File: src/rtl/fb_stream_src.sv
// rtl/fb_stream_src.sv - frame buffer burst read master feeding a ready/valid pixel stream
//
// Fetches pWORDS words per frame, starting at a base word address latched at
// frame start, using burst reads of up to pBURST words. Returned words go into a
// pFIFO_DEPTH-entry FIFO. A new burst is only requested when the FIFO plus all
// words still in flight leave room for a full burst, so the FIFO never overflows
// even if the sink stalls for a whole vertical blank.
//
// Ports:
//   iCLK               clock, all logic on the rising edge
//   iRESETn            asynchronous active-low reset
//   iENABLE            fetch frames while high; a started frame always completes
//   iBASE              frame base word address, sampled when a frame starts
//   oAV_ADDRESS        read command word address
//   oAV_READ           read command valid, held until accepted
//   oAV_BURSTCOUNT     read command burst length
//   iAV_WAITREQUEST    slave stall, command accepted when low
//   iAV_READDATA       read data (bits 30:0 carry the pixel word)
//   iAV_READDATAVALID  read data qualifier
//   oFB_START          head word is the first word of a frame
//   oFB_DATA           head pixel word
//   oFB_DATAVALID      FIFO not empty
//   iFB_READY          sink takes the head word when high with oFB_DATAVALID
//   oFRAME_DONE        one-cycle pulse after the last word of a frame is taken

module fb_stream_src #(
  parameter int pWORDS      = 921600,
  parameter int pBURST      = 8,
  parameter int pFIFO_DEPTH = 16,
  parameter int pADDR_W     = 22
) (
  input  logic                    iCLK,
  input  logic                    iRESETn,
  input  logic                    iENABLE,
  input  logic [pADDR_W-1:0]      iBASE,
  output logic [pADDR_W-1:0]      oAV_ADDRESS,
  output logic                    oAV_READ,
  output logic [$clog2(pBURST):0] oAV_BURSTCOUNT,
  input  logic                    iAV_WAITREQUEST,
  input  logic [31:0]             iAV_READDATA,
  input  logic                    iAV_READDATAVALID,
  output logic                    oFB_START,
  output logic [30:0]             oFB_DATA,
  output logic                    oFB_DATAVALID,
  input  logic                    iFB_READY,
  output logic                    oFRAME_DONE
);

  localparam int BC_W  = $clog2(pBURST) + 1;
  localparam int REM_W = $clog2(pWORDS + 1);
  localparam int PTR_W = $clog2(pFIFO_DEPTH);
  localparam int CNT_W = $clog2(pFIFO_DEPTH + 1);

  typedef enum logic [1:0] {IDLE, REQ, CRED, DRAIN} state_t;

  // Length of the next burst: a full burst, or whatever is left of the frame.
  function automatic logic [BC_W-1:0] burst_len(input logic [REM_W-1:0] rem);
    if (32'(rem) >= 32'(pBURST)) return BC_W'(pBURST);
    return BC_W'(rem);
  endfunction

  state_t             state;
  logic [REM_W-1:0]   remaining;
  logic [REM_W-1:0]   rem_after;
  logic [CNT_W-1:0]   outstanding;
  logic               first_tag;

  logic [31:0]        mem [pFIFO_DEPTH];
  logic [PTR_W-1:0]   wr_ptr;
  logic [PTR_W-1:0]   rd_ptr;
  logic [CNT_W-1:0]   fifo_count;
  logic               fifo_empty;
  logic [31:0]        head;

  logic [REM_W-1:0]   out_cnt;

  logic               cmd_accept;
  logic               push;
  logic               pop;
  logic [31:0]        credit_need;
  logic               credit_ok;
  logic               unused_rdata_msb;

  assign unused_rdata_msb = iAV_READDATA[31];

  assign cmd_accept = oAV_READ && !iAV_WAITREQUEST;
  // Data is only taken while we are owed words; this discards anything the
  // slave still returns for bursts issued before a reset.
  assign push       = iAV_READDATAVALID && (outstanding != '0);
  assign fifo_empty = (fifo_count == '0);
  assign pop        = !fifo_empty && iFB_READY;
  assign rem_after  = remaining - REM_W'(oAV_BURSTCOUNT);

  // Words already buffered plus words still in flight must leave room for a
  // full burst. Pushes only move words from "in flight" to "buffered", so the
  // sum can only shrink between this check and the command being accepted.
  assign credit_need = 32'(fifo_count) + 32'(outstanding) + 32'(pBURST);
  assign credit_ok   = (credit_need <= 32'(pFIFO_DEPTH));

  // Fetch FSM with registered command outputs.
  always_ff @(posedge iCLK or negedge iRESETn) begin
    if (!iRESETn) begin
      state          <= IDLE;
      remaining      <= '0;
      oAV_ADDRESS    <= '0;
      oAV_READ       <= 1'b0;
      oAV_BURSTCOUNT <= '0;
      first_tag      <= 1'b0;
    end else begin
      if (push) first_tag <= 1'b0;
      case (state)
        IDLE: begin
          // The first burst of a frame also needs credit: the previous frame
          // may still be sitting in the FIFO behind a stalled sink.
          if (iENABLE && credit_ok) begin
            state          <= REQ;
            oAV_ADDRESS    <= iBASE;
            remaining      <= REM_W'(pWORDS);
            oAV_BURSTCOUNT <= burst_len(REM_W'(pWORDS));
            oAV_READ       <= 1'b1;
            first_tag      <= 1'b1;
          end
        end
        REQ: begin
          if (!iAV_WAITREQUEST) begin
            oAV_READ       <= 1'b0;
            oAV_ADDRESS    <= oAV_ADDRESS + pADDR_W'(oAV_BURSTCOUNT);
            remaining      <= rem_after;
            oAV_BURSTCOUNT <= burst_len(rem_after);
            state          <= (rem_after == '0) ? DRAIN : CRED;
          end
        end
        CRED: begin
          if (credit_ok) begin
            oAV_READ <= 1'b1;
            state    <= REQ;
          end
        end
        DRAIN: begin
          if (outstanding == '0) state <= IDLE;
        end
        default: state <= IDLE;
      endcase
    end
  end

  // Words requested but not yet returned.
  always_ff @(posedge iCLK or negedge iRESETn) begin
    if (!iRESETn) begin
      outstanding <= '0;
    end else begin
      case ({cmd_accept, push})
        2'b10:   outstanding <= outstanding + CNT_W'(oAV_BURSTCOUNT);
        2'b01:   outstanding <= outstanding - CNT_W'(1);
        2'b11:   outstanding <= outstanding + CNT_W'(oAV_BURSTCOUNT) - CNT_W'(1);
        default: outstanding <= outstanding;
      endcase
    end
  end

  // FIFO storage holds {first-of-frame flag, pixel word}; no reset needed since
  // the outputs are masked while empty.
  always_ff @(posedge iCLK) begin
    if (push) mem[wr_ptr] <= {first_tag, iAV_READDATA[30:0]};
  end

  always_ff @(posedge iCLK or negedge iRESETn) begin
    if (!iRESETn) begin
      wr_ptr     <= '0;
      rd_ptr     <= '0;
      fifo_count <= '0;
    end else begin
      if (push) wr_ptr <= wr_ptr + PTR_W'(1);
      if (pop)  rd_ptr <= rd_ptr + PTR_W'(1);
      case ({push, pop})
        2'b10:   fifo_count <= fifo_count + CNT_W'(1);
        2'b01:   fifo_count <= fifo_count - CNT_W'(1);
        default: fifo_count <= fifo_count;
      endcase
    end
  end

  assign head          = mem[rd_ptr];
  assign oFB_DATAVALID = !fifo_empty;
  assign oFB_DATA      = fifo_empty ? 31'd0 : head[30:0];
  assign oFB_START     = fifo_empty ? 1'b0 : head[31];

  // Output word counter; the pulse lands in the cycle after the last transfer.
  always_ff @(posedge iCLK or negedge iRESETn) begin
    if (!iRESETn) begin
      out_cnt     <= '0;
      oFRAME_DONE <= 1'b0;
    end else begin
      oFRAME_DONE <= 1'b0;
      if (pop) begin
        if (out_cnt == REM_W'(pWORDS - 1)) begin
          out_cnt     <= '0;
          oFRAME_DONE <= 1'b1;
        end else begin
          out_cnt <= out_cnt + REM_W'(1);
        end
      end
    end
  end

endmodule

File: config.mk
export PLATFORM = asap7
export DESIGN_NAME = fb_stream_src
export DESIGN_NICKNAME = d
export VERILOG_FILES = /design/src/rtl/fb_stream_src.sv
export SDC_FILE = /design/constraint.sdc
export NUM_CORES = 1
export LEC_CHECK = 0
export BUFFER_PORTS_ARGS = -buffer_cell BUFx4_ASAP7_75t_R
export CORE_UTILIZATION = 55
export CORNER = BC
export DETAILED_ROUTE_END_ITERATION = 8
export MAX_ROUTING_LAYER = M5
export PLACE_DENSITY = 0.77
export SETUP_SLACK_MARGIN = 10.0
export SYNTH_ARGS = -nofsm -noshare
export SYNTH_HDL_FRONTEND = slang
export SYNTH_SLANG_ARGS = --single-unit
export TNS_END_PERCENT = 30
File: constraint.sdc
# times in ps, capacitances in fF
create_clock -name iCLK -period 340 [get_ports iCLK]
set_input_delay 85 -clock iCLK [delete_from_list [all_inputs] [get_ports iCLK]]
set_output_delay 85 -clock iCLK [all_outputs]
set_load 0.5 [all_outputs]
File: asap7_excerpts/config.mk
# Some lines of asap7/config.mk
# The design's config.mk overrides what is set with ?=.
export DONT_USE_CELLS          = *x1p*_ASAP7* *xp*_ASAP7*
export DONT_USE_CELLS          += SDF* ICG*
export IO_PLACER_H             ?= M4
export IO_PLACER_V             ?= M5
export PLACE_DENSITY ?= 0.60
export MIN_ROUTING_LAYER       ?= M2
export MIN_CLK_ROUTING_LAYER   ?= M4
export MAX_ROUTING_LAYER       ?= M7
File: asap7_excerpts/tech.lef
# Some lines of asap7/lef/asap7_tech_1x_201209.lef
LAYER M2
  TYPE ROUTING ;
  DIRECTION HORIZONTAL ;
  WIDTH 0.018 ;
  PITCH 0.045 0.036 ;
END M2
LAYER M3
  TYPE ROUTING ;
  DIRECTION VERTICAL ;
  PITCH 0.036 ;
  WIDTH 0.018 ;
END M3
LAYER M4
  TYPE ROUTING ;
  DIRECTION HORIZONTAL ;
  PITCH 0.048 ;
  WIDTH 0.024 ;
END M4
LAYER M5
  TYPE ROUTING ;
  DIRECTION VERTICAL ;
  PITCH 0.048 ;
  WIDTH 0.024 ;
END M5
LAYER M6
  TYPE ROUTING ;
  DIRECTION HORIZONTAL ;
  PITCH 0.064 ;
  WIDTH 0.032 ;
END M6
LAYER M7
  TYPE ROUTING ;
  DIRECTION VERTICAL ;
  PITCH 0.064 ;
  WIDTH 0.032 ;
  TYPE ROUTING ;
  DIRECTION VERTICAL ;
END M7
# Some lines of asap7/lef/asap7sc7p5t_28_R_1x_220121a.lef
SITE asap7sc7p5t
  CLASS CORE ;
  SIZE 0.054 BY 0.270 ;
END asap7sc7p5t
File: asap7_excerpts/setRC.tcl
# Some lines of asap7/setRC.tcl
# Resistance in kohm and capacitance in fF, per um of wire. Final timing uses extracted values instead.
set_layer_rc -layer M2 -resistance 4.62311E-02 -capacitance 1.84542E-01
set_layer_rc -layer M3 -resistance 3.63251E-02 -capacitance 1.53955E-01
set_layer_rc -layer M4 -resistance 2.03083E-02 -capacitance 1.89434E-01
set_layer_rc -layer M5 -resistance 1.93005E-02 -capacitance 1.71593E-01
set_layer_rc -layer M6 -resistance 1.18619E-02 -capacitance 1.76146E-01
set_layer_rc -layer M7 -resistance 1.25311E-02 -capacitance 1.47030E-01
set_wire_rc -signal -resistance 3.23151E-02 -capacitance 1.73323E-01
set_wire_rc -clock -resistance 5.13971E-02 -capacitance 1.44549E-01
File: asap7_excerpts/cells.lib
/* An excerpt, not the whole library; the values are those that the flow read. Cells: for some kinds
   of gate, the type with the most total area after synthesis (run 1). It also covers part of the
   worst setup path after layout (run 1). Some of that path's arcs have their delay table, with only
   the index points near the path's slews and loads. The other tables are samples, cut to their
   first index points. Units and nominal conditions, the same in each file, are given once. Other
   cells, attributes and tables are omitted. */
/* asap7/lib/NLDM/asap7sc7p5t_AO_RVT_FF_nldm_211120.lib.gz */
library (asap7sc7p5t_AO_RVT_FF_nldm_211120) {
  delay_model : table_lookup;
  capacitive_load_unit (1,ff);
  leakage_power_unit : "1pW";
  time_unit : "1ps";
  voltage_unit : "1V";
  input_threshold_pct_fall : 50;
  input_threshold_pct_rise : 50;
  nom_temperature : 0;
  nom_voltage : 0.77;
  output_threshold_pct_fall : 50;
  output_threshold_pct_rise : 50;
  slew_lower_threshold_pct_fall : 10;
  slew_lower_threshold_pct_rise : 10;
  slew_upper_threshold_pct_fall : 90;
  slew_upper_threshold_pct_rise : 90;
  operating_conditions (PVT_0P77V_0C) {
    process : 1;
    temperature : 0;
    voltage : 0.77;
  }
  cell (AO21x1_ASAP7_75t_R) {
    area : 0.08748;
    leakage_power () {
      value : 82.0151;
    }
    pin (Y) {
      direction : output;
      function : "(A1 * A2) + (B)";
    }
    pin (A1) {
      direction : input;
      capacitance : 0.620008;
    }
    pin (A2) {
      direction : input;
      capacitance : 0.634173;
    }
    pin (B) {
      direction : input;
      capacitance : 0.634463;
    }
  }
}
/* asap7/lib/NLDM/asap7sc7p5t_INVBUF_RVT_FF_nldm_220122.lib.gz */
library (asap7sc7p5t_INVBUF_RVT_FF_nldm_211120) {
  lu_table_template (delay_template_7x7_x1) {
    variable_1 : input_net_transition;
    variable_2 : total_output_net_capacitance;
  }
  cell (BUFx6f_ASAP7_75t_R) {
    area : 0.1458;
    pin (Y) {
      direction : output;
      function : "A";
      timing () {
        related_pin : "A";
        timing_sense : positive_unate;
        timing_type : combinational;
        cell_fall (delay_template_7x7_x1) {
          index_1 ("10, 20");
          index_2 ("2.88, 5.76");
          values ( \
            "13.3651, 14.9841", \
            "16.4406, 18.0847" \
          );
        }
      }
    }
    pin (A) {
      direction : input;
      capacitance : 1.33316;
    }
  }
}
/* asap7/lib/NLDM/asap7sc7p5t_OA_RVT_FF_nldm_211120.lib.gz */
library (asap7sc7p5t_OA_RVT_FF_nldm_211120) {
  lu_table_template (delay_template_7x7_x1) {
    variable_1 : input_net_transition;
    variable_2 : total_output_net_capacitance;
  }
  cell (OA21x2_ASAP7_75t_R) {
    area : 0.10206;
    pin (Y) {
      direction : output;
      function : "(A1 * B) + (A2 * B)";
      timing () {
        related_pin : "A1";
        timing_sense : positive_unate;
        timing_type : combinational;
        cell_fall (delay_template_7x7_x1) {
          index_1 ("5, 10");
          index_2 ("2.88, 5.76");
          values ( \
            "19.4744, 23.5925", \
            "20.5361, 24.6566" \
          );
        }
      }
    }
    pin (A1) {
      direction : input;
      capacitance : 0.618357;
    }
    pin (A2) {
      direction : input;
      capacitance : 0.64849;
    }
    pin (B) {
      direction : input;
      capacitance : 0.636321;
    }
  }
}
/* asap7/lib/NLDM/asap7sc7p5t_SIMPLE_RVT_FF_nldm_211120.lib.gz */
library (asap7sc7p5t_SIMPLE_RVT_FF_nldm_250407) {
  lu_table_template (delay_template_7x7) {
    variable_1 : input_net_transition;
    variable_2 : total_output_net_capacitance;
  }
  cell (AND3x1_ASAP7_75t_R) {
    area : 0.08748;
    pin (Y) {
      direction : output;
      function : "(A * B * C)";
      timing () {
        related_pin : "C";
        timing_sense : positive_unate;
        timing_type : combinational;
        cell_fall (delay_template_7x7) {
          index_1 ("5, 10");
          index_2 ("0.72, 1.44");
          values ( \
            "11.4215, 13.3751", \
            "13.1027, 15.0537" \
          );
        }
      }
    }
    pin (A) {
      direction : input;
      capacitance : 0.653322;
    }
    pin (B) {
      direction : input;
      capacitance : 0.612447;
    }
    pin (C) {
      direction : input;
      capacitance : 0.645417;
    }
  }
  cell (NOR2x1_ASAP7_75t_R) {
    area : 0.08748;
    cell_leakage_power : 45.8729;
    leakage_power () {
      value : 45.8729;
    }
    pin (Y) {
      direction : output;
      function : "(!A * !B)";
    }
    pin (A) {
      direction : input;
      capacitance : 1.08944;
    }
    pin (B) {
      direction : input;
      capacitance : 1.10419;
    }
  }
}
/* asap7/lib/NLDM/asap7sc7p5t_SEQ_RVT_FF_nldm_220123.lib */
library (asap7sc7p5t_SEQ_RVT_FF_nldm_220123) {
  lu_table_template (delay_template_7x7) {
    variable_1 : input_net_transition;
    variable_2 : total_output_net_capacitance;
  }
  power_lut_template (passive_power_template_7x1) {
    variable_1 : input_transition_time;
  }
  cell (DFFASRHQNx1_ASAP7_75t_R) {
    area : 0.37908;
    pin (QN) {
      direction : output;
      function : "IQN";
      timing () {
        related_pin : "CLK";
        timing_sense : non_unate;
        timing_type : rising_edge;
        cell_fall (delay_template_7x7) {
          index_1 ("10, 20, 40");
          index_2 ("2.88, 5.76");
          values ( \
            "48.2945, 57.9249", \
            "51.0991, 60.73", \
            "55.2367, 64.8754" \
          );
        }
      }
    }
    pin (CLK) {
      direction : input;
      capacitance : 0.503152;
    }
    pin (D) {
      direction : input;
      capacitance : 0.623429;
    }
    pin (RESETN) {
      direction : input;
      capacitance : 0.802909;
    }
    pin (SETN) {
      direction : input;
      capacitance : 1.16446;
    }
    ff (IQN,IQNN) {
      clear : "!SETN";
      clocked_on : "CLK";
      next_state : "!D";
      preset : "!RESETN";
    }
  }
  cell (DFFHQNx1_ASAP7_75t_R) {
    area : 0.2916;
    leakage_power () {
      value : 150.698;
    }
    pin (QN) {
      direction : output;
      function : "IQN";
    }
    pin (CLK) {
      direction : input;
      capacitance : 0.52201;
      internal_power () {
        when : "(!D * !QN)";
        fall_power (passive_power_template_7x1) {
          index_1 ("5, 10");
          values ( \
            "0.729938, 0.724046" \
          );
        }
      }
    }
    pin (D) {
      direction : input;
      capacitance : 0.62135;
    }
    ff (IQN,IQNN) {
      clocked_on : "CLK";
      next_state : "!D";
    }
  }
}
The excerpt's cells in the synthesized netlist (run 1)
{ "synth_cell_usage": {"columns": ["lib_cell", "count", "area_um2"], "rows": [
  ["DFFHQNx1", 512, 149.299],
  ["AO21x1", 666, 58.262],
  ["NOR2x1", 488, 42.690],
  ["DFFASRHQNx1", 89, 33.738],
  ["OA21x2", 138, 14.084],
  ["AND3x1", 87, 7.611],
  ["types not in the excerpt (32)", 1350, 116.961],
  ["all cells", 3330, 422.645]
]} }

Slew, load and delay along the final worst setup path (run 1)
Loads are pin plus wire capacitance. Wire resistance can move a delay away from a plain table lookup.
{ "layout_path_start": {"path_type": "flip-flop to output port", "launch_clock_arrival_ps": 79.5} }
{ "layout_arcs": {"columns": ["lib_cell", "arc", "edges", "input_wire_delay_ps", "in_slew_ps", "output_load_fF", "arc_delay_ps", "t_out_ps"], "rows": [
  ["DFFASRHQNx1", "CLK -> QN", "rise -> fall", 0.0, 17.0, 4.24, 54.5, 134.0],
  ["BUFx24", "A -> Y", "fall -> fall", 0.6, 35.3, 107.09, 33.9, 168.5],
  ["OA211x2", "C -> Y", "fall -> fall", 80.1, 252.1, 0.71, 81.8, 330.4],
  ["OR3x1", "C -> Y", "fall -> fall", 0.1, 16.0, 0.74, 21.7, 352.1],
  ["AND3x1", "C -> Y", "fall -> fall", 0.1, 9.4, 0.63, 12.7, 364.8],
  ["OA21x2", "A1 -> Y", "fall -> fall", 0.0, 6.6, 3.70, 20.4, 385.2],
  ["BUFx6f", "A -> Y", "fall -> fall", 1.6, 15.5, 0.78, 13.9, 400.6]
]} }
{ "layout_capture": {"arrival_time_ps": 400.7, "required_ps": 255.0, "slack_ps": -145.7} }

==> impl_metrics.toml, run 1 <==
[status]
outcome = "complete, but fails checks"
failed_checks = "negative setup slack"

[grt]
grt.busiest_layer = "M2"
m3_usage_pct = 27.0
use_m2_pct = 28.5
grtUsagem4_pct = 1.89
grt_pass1_vias = 26800
grt_max_degree = 131
grt.overflow.total = 0
grt_pass1_wl_um = 14200
track_usage_pct = 16.0

[synth]
ys_ff_latch = 601
synth_adder_area_share_pct = 0.607
synth_seq_area_share_pct = 43.3
synth_ff_type = "DFFHQNx1"
synth.avg_cell_area_um2 = 0.127
ys_top_cells_by_area = "DFFHQNx1 (35%), AO21x1 (14%), NOR2x1 (10%)"
netlist.top_cell.by_area = "DFFHQNx1"
synth-compound-area-share_pct = 24.0
synth_top_cell_area_share_pct = 35.3
synth_comb_area_leader = "compound AO/OA/AOI/OAI gates"
synthesis.area_um2 = 423
ys_warn_count = 1
syn_inst = 3330
synthArstFlopShare_pct = 14.8
yosys.area_share.simple_pct = 23.0
synth_xor_area_share_pct = 1.75
ys_types = 38

[sta]
worst_pin_slew_ps = 265
fin_crit_sh_pct = 143
fmax_mhz = 2060
hold_viol_final = 0
setup_viol = 32
setup_slack_ps = -146
fin_skew_ps = 11.2
min_period_ps = 486
rsz0062_at_grt = "yes"
slew_viol_final = 0
max_slew_margin_pct = 17.1

[setup_path]
ff2ff_path_depth = 11
cp.arrival_ps = 401
rrSetupSlack_ps = 1
start_kind = "flop"
worstSetupEndpointType = "primary output"
r2r_start = "oAV_BURSTCOUNT[0]"
r2r-end = "state[0]"
worstSetupPathType = "reg -> out"
critPathRequiredTime_ps = 255
worstPathMaxFanout = 130

[layout]
drive_above_1_share_pct = 26.1
nFillCells = 3622
final_area_um2 = 463
fin_util_pct = 60.8
final_common_cell = "AO21x1"
nNetsFinal = 3509
mostFrequentLayoutCells = "AO21x1 (666), DFFHQNx1 (512), NOR2x1 (480)"
instances_no_fill = 3718
antennaDiodeCount = 0
register_area_um2 = 183
multi_input_area_um2 = 211
area_delta_synth_final_pct = 9.62

[pwr]
irDropWorstVdd_v = 0.0158
netSwitchingFraction_pct = 33.5
cellLeakagePower_nw = 286
power_frac_seq_pct = 37.3
netSwitchingPower_w = 0.00559
p_per_area_nw_per_um2 = 36000
power_frac_comb_pct = 50.6
pwr-share-clk_pct = 12.0
intPower_w = 0.0111

[hold_path]
hold_path_class = "in -> async"

[die]
die_area_um2 = 883
num_rows = 102
die_h_um = 29.7
io_pins = 121
die_w_um = 29.7
start_util_pct = 55.5
design.core.area_um2 = 761

[placement]
place.port_buffers = 119
numPlacedInstances = 3626
dp_hpwl_um = 5680
gp_congestion = 0.632
place_ws_ps = -4.72
dpl-instance-area_um2 = 440

[clocking]
insertion_delay_ps = 81
cts.clk_slew.worst_paths_ps = 19
cts_inserted_buffers = 30
clock_sinks = 601
cts_max_path_buffers = 3
htree_levels = 1
cts-root-buf = "BUFx8"
cts_tree = "done"

[route]
avgRoutedWirePerCell_um = 2.49
firstDrtPassIters = 4
drt_wl_total_um = 9260
drt_iter0_markers = 682
vias = 29200
ant_nets = 0
drc_errors = 0
viasPerCell = 7.84

[flow_run]
cap_violations = 0
==> critical path: stages, from the launching register on <==
cell	delay, ps
DFFASRHQNx1	55
BUFx24	34
OA211x2	82
OR3x1	22
AND3x1	13
OA21x2	20
BUFx6f	14
==> logic make-up after synthesis <==
family,count (synthesis)
adders and majority gates,14
AOI/OAI and AO/OA,1044
xor gates and xnor gates,46
DFF,601
and+or+nand+nor,1100
buffers and inverters,524
other,1
==> power groups by stage <==
stage / Sequential, W / Combinational (W) / Clock, W
global placement: 0.00627 / 0.00776 / 0
floorplan: 0.00617 / 0.00670 / 0
CTS: 0.00622 / 0.00834 / 0.00202
global route: 0.00630 / 0.00876 / 0.00208
finish: 0.00623 / 0.00845 / 0.00201
detailed placement: 0.00631 / 0.00785 / 0
==> sequential cells by signal, indices dropped and copies added (netlist names) <==
register	count
wr_ptr	4
remaining	20
oFRAME_DONE	1
first_tag	1
mem	512
oAV_READ	1
out_cnt	20
fifo_count	5
state	2
outstanding	5
rd_ptr	4
oAV_BURSTCOUNT	4
oAV_ADDRESS	22
==> Yosys cell counts, drive strengths merged (25+ instances only) <==
cell	number
AND2	154
AND3	87
AO21	666
BUF	276
DFFASRHQN	89
DFFHQN	512
INV	248
NAND2	161
NOR2	488
OA21	138
OA211	171
OR2	39
OR3	137
XNOR2	25
==> final cells by class <==
type,count,share of cell area (%)
clock buffers,42,2.62
clock inverters,13,0.441
inverters,248,2.38
multi-input cells,2204,45.4
flip-flops and latches,601,39.5
well taps,256,1.61
tie cells,89,0.840
repair buffers,264,7.16
repair inverters,1,0.0189
==> worst max path at each step <==
stage                     startpoint     endpoint  slack, ps  cells past startpoint
after floorplan            iFB_READY  out_cnt[19]          8                      9
after global placement     iFB_READY  out_cnt[19]         -4                      9
after detailed placement   iFB_READY  out_cnt[19]         -5                      9
after CTS                  rd_ptr[0]  oFB_DATA[6]        -67                     12
after global routing       rd_ptr[0]  oFB_DATA[6]        -77                     12
final                      rd_ptr[1]  oFB_DATA[0]       -146                      6
==> routing by layer <==
| layer | wire length, µm | vias up |
|---|---|---|
| M3 | 4740 | 1796 |
| M1 | - | 11200 |
| M6 | 0 | 0 |
| M7 | 0 | - |
| M2 | 3290 | 16100 |
| M5 | 213 | 0 |
| M4 | 1030 | 125 |
==> metrics by stage <==
| stage | TNS [ps] | hold WS [ps] | total power [W] |
|---|---|---|---|
| 6_report | -3342 | 16.3 | 0.0167 |
| 5_1_grt | -2324 | 15.6 | 0.0171 |
| 4_1_cts | -2020 | 18.0 | 0.0166 |
| 3_5_place_dp | -4.72 | 40.0 | 0.0142 |
| 3_3_place_gp | -4.01 | 39.2 | 0.0140 |
| 2_1_floorplan | 0 | 38.0 | 0.0129 |
==> what timing repair did <==
action | CTS | global route
pin swaps | 37 | 35
gates cloned | 14 | 0
resized for setup | 115 | 26
endpoints found under the setup margin | 36 | 35
setup buffers | 24 | 0
hold buffers | 0 | 0
Power figures use the tool's default switching activity.
==> run 2: changes to the inputs <==
Settings changed: BUFFER_PORTS_ARGS -buffer_cell BUFx4_ASAP7_75t_R to -buffer_cell BUFx2_ASAP7_75t_R.
==> run 2 against run 1 <==
The flow still finishes with violations (negative setup slack); cell area fell by 1.9%; combinational power fell by 5.6%; cell count shrank 0.32%; clock power decreased by 2%; register-to-register slack improved by 9 ps; global-route usage decreased by 0.78 points; hold slack got worse by 4.8 ps; total power fell by 3.2%; worst setup slack improved by 75 ps; sequential share of layout area is 0.75 points higher; critical path type unchanged; critical endpoint is now oFB_DATA[20].
==> impl_metrics.toml, run 2 (synthesis results as in run 1) <==
[status]
outcome = "complete, but fails checks"
failed_checks = "negative setup slack"

[die]
die_w_um = 29.7
start_util_pct = 55.5
io_pins = 121
die_h_um = 29.7
die_area_um2 = 883
design.core.area_um2 = 761
num_rows = 102

[layout]
final_common_cell = "AO21x1"
antennaDiodeCount = 0
mostFrequentLayoutCells = "AO21x1 (666), DFFHQNx1 (512), NOR2x1 (480)"
fin_util_pct = 59.7
area_delta_synth_final_pct = 7.59
instances_no_fill = 3706
drive_above_1_share_pct = 25.8
nFillCells = 3754
top_register = "mem"
largest_reg_flops = 512
nNetsFinal = 3496
largest_registers = "mem: 512 flops, oAV_ADDRESS: 22 flops"

[sta]
fmax_mhz = 2430
worst_pin_slew_ps = 151
fin_tns_setup_ps = -1950
setup_viol = 32
slew_viol_final = 0
max_slew_margin_pct = 52.9
fin_crit_sh_pct = 121
fin_skew_ps = 11.2
min_period_ps = 411
rsz0062_at_grt = "yes"
setup_slack_ps = -70.7
hold_viol_final = 0

[setup_path]
cp.arrival_ps = 326
critPathRequiredTime_ps = 255
worstSetupPathType = "reg -> out"
cp_slowest_stage_delay_ps = 54
worstPathMaxFanout = 67
worstPathCellList = "INVx2, BUFx8, OA211x2, OR3x1, AND3x1, OA21x2, BUFx2"
start_kind = "flop"
worstSetupEndpointType = "primary output"
cp-startpoint = "rd_ptr[1]"
r2r_start = "oAV_BURSTCOUNT[0]"
crit_path_top_delay_cell = "DFFASRHQNx1"

[clocking]
cts.clk_slew.worst_paths_ps = 18
insertion_delay_ps = 81
htree_levels = 1
cts_max_path_buffers = 3
cts_inserted_buffers = 30
cts-root-buf = "BUFx8"
clock_sinks = 601
cts_tree = "done"

[grt]
track_usage_pct = 15.2
grt_pass1_wl_um = 13700
grt_pass1_vias = 26700
grt_max_degree = 131
grt.overflow.total = 0

[route]
m4_length_um = 918
drt_iter0_markers = 572
routed-wl-m3_um = 4480
vias = 29000
drt_wl_total_um = 8860
firstDrtPassIters = 4
drc_errors = 0
avgRoutedWirePerCell_um = 2.39
drt-m2-wl_um = 3260
ant_nets = 0
viasPerCell = 7.82

[flow_run]
cap_violations = 0

[placement]
dp_hpwl_um = 5690
numPlacedInstances = 3636
place.port_buffers = 119
gp_congestion = 0.610
place_ws_ps = 2.85

[pwr]
total_power_w = 0.0162
cellLeakagePower_nw = 276
irDropWorstVdd_v = 0.0118
p_per_area_nw_per_um2 = 35500

[hold_path]
hold_path_class = "in -> async"
==> run 2: through the flow <==
| stage | cell area (µm²) | hold WS (ps) |
|---|---|---|
| 3_3_place_gp | 437 | 39.3 |
| 2_1_floorplan | 427 | 38.0 |
| 3_5_place_dp | 437 | 41.4 |
| 4_1_cts | 454 | 8.33 |
| 6_report | 455 | 11.4 |
| 5_1_grt | 455 | 8.69 |
==> run 2: area by class of cell <==
| cell class | count | area, µm² | area share, % |
|---|---|---|---|
| Clock buffer | 39 | 11.4 | 2.51 |
| Clock inverter | 17 | 1.90 | 0.417 |
| Inverter | 248 | 11.0 | 2.41 |
| Multi-Input combinational cell | 2204 | 210 | 46.2 |
| Sequential cell | 601 | 183 | 40.3 |
| Tap cell | 256 | 7.46 | 1.64 |
| Tie cell | 89 | 3.89 | 0.856 |
| Timing Repair Buffer | 252 | 26.1 | 5.73 |
==> run 2: repair_timing <==
item	in CTS	in global routing
gates resized for setup	60	11
endpoints found under the setup margin	38	39
hold buffers	1	0
pin swaps	35	28
hold endpoints to repair	7	0
gates cloned	3	1
setup buffers	5	4
==> run 2: layer usage <==
layer | vias up | GRT usage (%) | share of wire, %
M1 | 11100 | - | -
M5 | 0 | 1.84 | 2.3
M7 | - | - | 0
M3 | 1693 | 25.2 | 51
M6 | 0 | - | 0
M4 | 113 | 1.96 | 10
M2 | 16000 | 27.5 | 37
==> run 2: worst paths after layout <==
| check | end | slack (ps) | depth (start not counted) |
|---|---|---|---|
| setup / recovery | oFB_DATA[20] | -71 | 7 |
| hold / removal | oAV_BURSTCOUNT[1] | 11 | 2 |
| setup reg to reg | oAV_ADDRESS[21] | 11 | 10 |
| hold reg to reg | oAV_ADDRESS[1] | 41 | 1 |
| max in group asynchronous | rd_ptr[0] | 242 | 3 |
| min in group iCLK | oAV_ADDRESS[21] | 17 | 2 |
==> run 2: critical path: cells and delay by family, from the launching register on <==
| kind | cells | cell delay, ps |
|---|---|---|
| buffers and inverters | 3 | 58 |
| and+or+nand+nor | 2 | 37 |
| AOI/OAI and AO/OA | 2 | 70 |
| DFF | 1 | 54 |
==> run 2: power breakdown <==
group          leakage, nW  internal [W]  switching [W]
logic                  175       0.00456        0.00342
clock network         12.6      0.000995       0.000974
registers             88.5       0.00513        0.00108
==> run 3: changes to the inputs <==
Settings changed: GPL_TIMING_DRIVEN from default to 0, RECOVER_POWER from default to 25.
==> run 3 against run 2 <==
The flow still finishes with violations (negative setup slack); critical endpoint is now oFB_DATA[23]; first-iteration DRC count up 32%; clock power up 8%; combinational power up 4.9%; cell area up 2.3%; die area unchanged; sequential share of layout area down 0.89 points; non-clock buffer count up 160; utilization up 1.3 points; worst setup slack better by 15 ps; global-route usage up 2.2 points.
==> impl_metrics.toml, run 3 (synthesis results as in run 1) <==
[status]
outcome = "complete, but fails checks"
failed_checks = "negative setup slack"

[layout]
area_delta_synth_final_pct = 10.0
drive_above_1_share_pct = 28.8
antennaDiodeCount = 0
nNetsFinal = 3657
final_common_cell = "AO21x1"
top_register = "mem"
final_area_um2 = 465
fin_util_pct = 61.1
largest_reg_flops = 512
multi_input_area_um2 = 209
nFillCells = 4103
mostFrequentLayoutCells = "AO21x1 (666), DFFHQNx1 (512), NOR2x1 (487)"
register_area_um2 = 183
largest_registers = "mem: 512 flops, oAV_ADDRESS: 22 flops"

[sta]
worst_pin_slew_ps = 142
max_slew_margin_pct = 55.6
hold_viol_final = 0
fin_skew_ps = 10.9
min_period_ps = 396
whs_ps = 7.49
setup_slack_ps = -56.1
rsz0062_at_grt = "yes"
fmax_mhz = 2520
setup_viol = 37
slew_viol_final = 0
fin_crit_sh_pct = 116

[route]
vias = 30600
firstDrtPassIters = 4
drc_errors = 0
drt_iter0_markers = 757
drt_wl_total_um = 10200
avgRoutedWirePerCell_um = 2.64
ant_nets = 0
viasPerCell = 7.90

[setup_path]
r2r-end = "state[0]"
worstPathMaxFanout = 8
cp_slowest_stage_delay_ps = 47
cp_common_cell = "BUFx12f"
cp.arrival_ps = 311
critPathRequiredTime_ps = 255
worstPathCellList = "BUFx6f, BUFx12f, BUFx12f, BUFx12f, OA211x2, OR3x1, AND3x1, OA21x2, BUFx3"
start_kind = "flop"
ff2ff_path_depth = 11
r2r_start = "oAV_BURSTCOUNT[0]"
worstSetupPathType = "reg -> out"
cp-startpoint = "rd_ptr[0]"
rrSetupSlack_ps = -27
crit_path_top_delay_cell = "DFFASRHQNx1"
worstSetupEndpointType = "primary output"

[clocking]
clock_sinks = 601
cts_inserted_buffers = 31
cts.clk_slew.worst_paths_ps = 17
htree_levels = 1
cts_tree = "done"
insertion_delay_ps = 83
cts_hold_buf = 0
cts_max_path_buffers = 3
cts-root-buf = "BUFx8"

[pwr]
cellLeakagePower_nw = 281
power_frac_comb_pct = 50.2
netSwitchingPower_w = 0.00575
power_frac_seq_pct = 37.1
p_per_area_nw_per_um2 = 35900
netSwitchingFraction_pct = 34.5
irDropWorstVdd_v = 0.0120
pwr-share-clk_pct = 12.8
intPower_w = 0.0109

[die]
die_area_um2 = 883
start_util_pct = 55.5
die_w_um = 29.7
die_h_um = 29.7
io_pins = 121
design.core.area_um2 = 761
num_rows = 102

[grt]
grt.overflow.total = 0
m3_usage_pct = 26.7
grt_pass1_vias = 26800
use_m2_pct = 33.9
grtUsagem4_pct = 2.69
grt_pass1_wl_um = 15000
track_usage_pct = 17.4
grt_max_degree = 90
grt.busiest_layer = "M2"

[flow_run]
cap_violations = 0

[placement]
place_ws_ps = -19.0
gp_congestion = 0.663
dp_hpwl_um = 7590
place.port_buffers = 118
dpl-instance-area_um2 = 443

[hold_path]
hold_path_class = "in -> async"
## run 3: metrics by stage
stage / cells / power (W) / TNS, ps
CTS: 3865 / 0.0165 / -1691
finish: 3868 / 0.0167 / -1717
floorplan: 3418 / 0.0129 / 0
global route: 3868 / 0.0171 / -2032
global placement: 3792 / 0.0141 / -344
detailed placement: 3792 / 0.0142 / -319
## run 3: timing repair
| item | in CTS | in global routing |
|---|---|---|
| pin swaps | 5 | 22 |
| setup endpoints to repair | 60 | 76 |
| setup buffers | 8 | 0 |
| gates cloned | 7 | 1 |
| gates resized for setup | 162 | 29 |
## run 3: layout make-up
type	count	share of cell area [%]
plain buffers	276	5.32
clock buffers	47	2.86
clock inverters	11	0.317
inverters	248	2.35
multi-input cells	2204	45.0
flip-flops and latches	601	39.4
well taps	256	1.61
tie cells	89	0.837
repair buffers	136	2.33
## run 3: metal layers
metal / wire length, µm / part of all wire, % / vias to the layer above
M1: - / - / 11500
M2: 3960 / 39 / 16800
M3: 4790 / 47 / 2098
M4: 1240 / 12 / 157
M5: 214 / 2.1 / 0
M6: 0 / 0 / 0
M7: 0 / 0 / -
## run 3: power by group through the flow
stage               sequential [W]  clock [W]  combinational [W]
finish                     0.00619    0.00213            0.00837
global route               0.00626    0.00220            0.00866
CTS                        0.00618    0.00213            0.00823
detailed placement         0.00627          0            0.00789
global placement           0.00626          0            0.00784
floorplan                  0.00617          0            0.00670
## run 3: worst max path at each step
stage	endpoint	slack, ps
3_3_place_gp	state[0]	-19
2_1_floorplan	out_cnt[19]	8
3_5_place_dp	out_cnt[19]	-19
6_report	oFB_DATA[23]	-56
5_1_grt	oFB_DATA[23]	-62
4_1_cts	oFB_DATA[8]	-54
## run 3: worst max-delay path: cells and delay by family (launching register included)
kind	cells	cell delay, ps
buffers and inverters	5	87
AO/OA/AOI/OAI	2	45
flip-flops	1	47
AND/OR/NAND/NOR	2	36
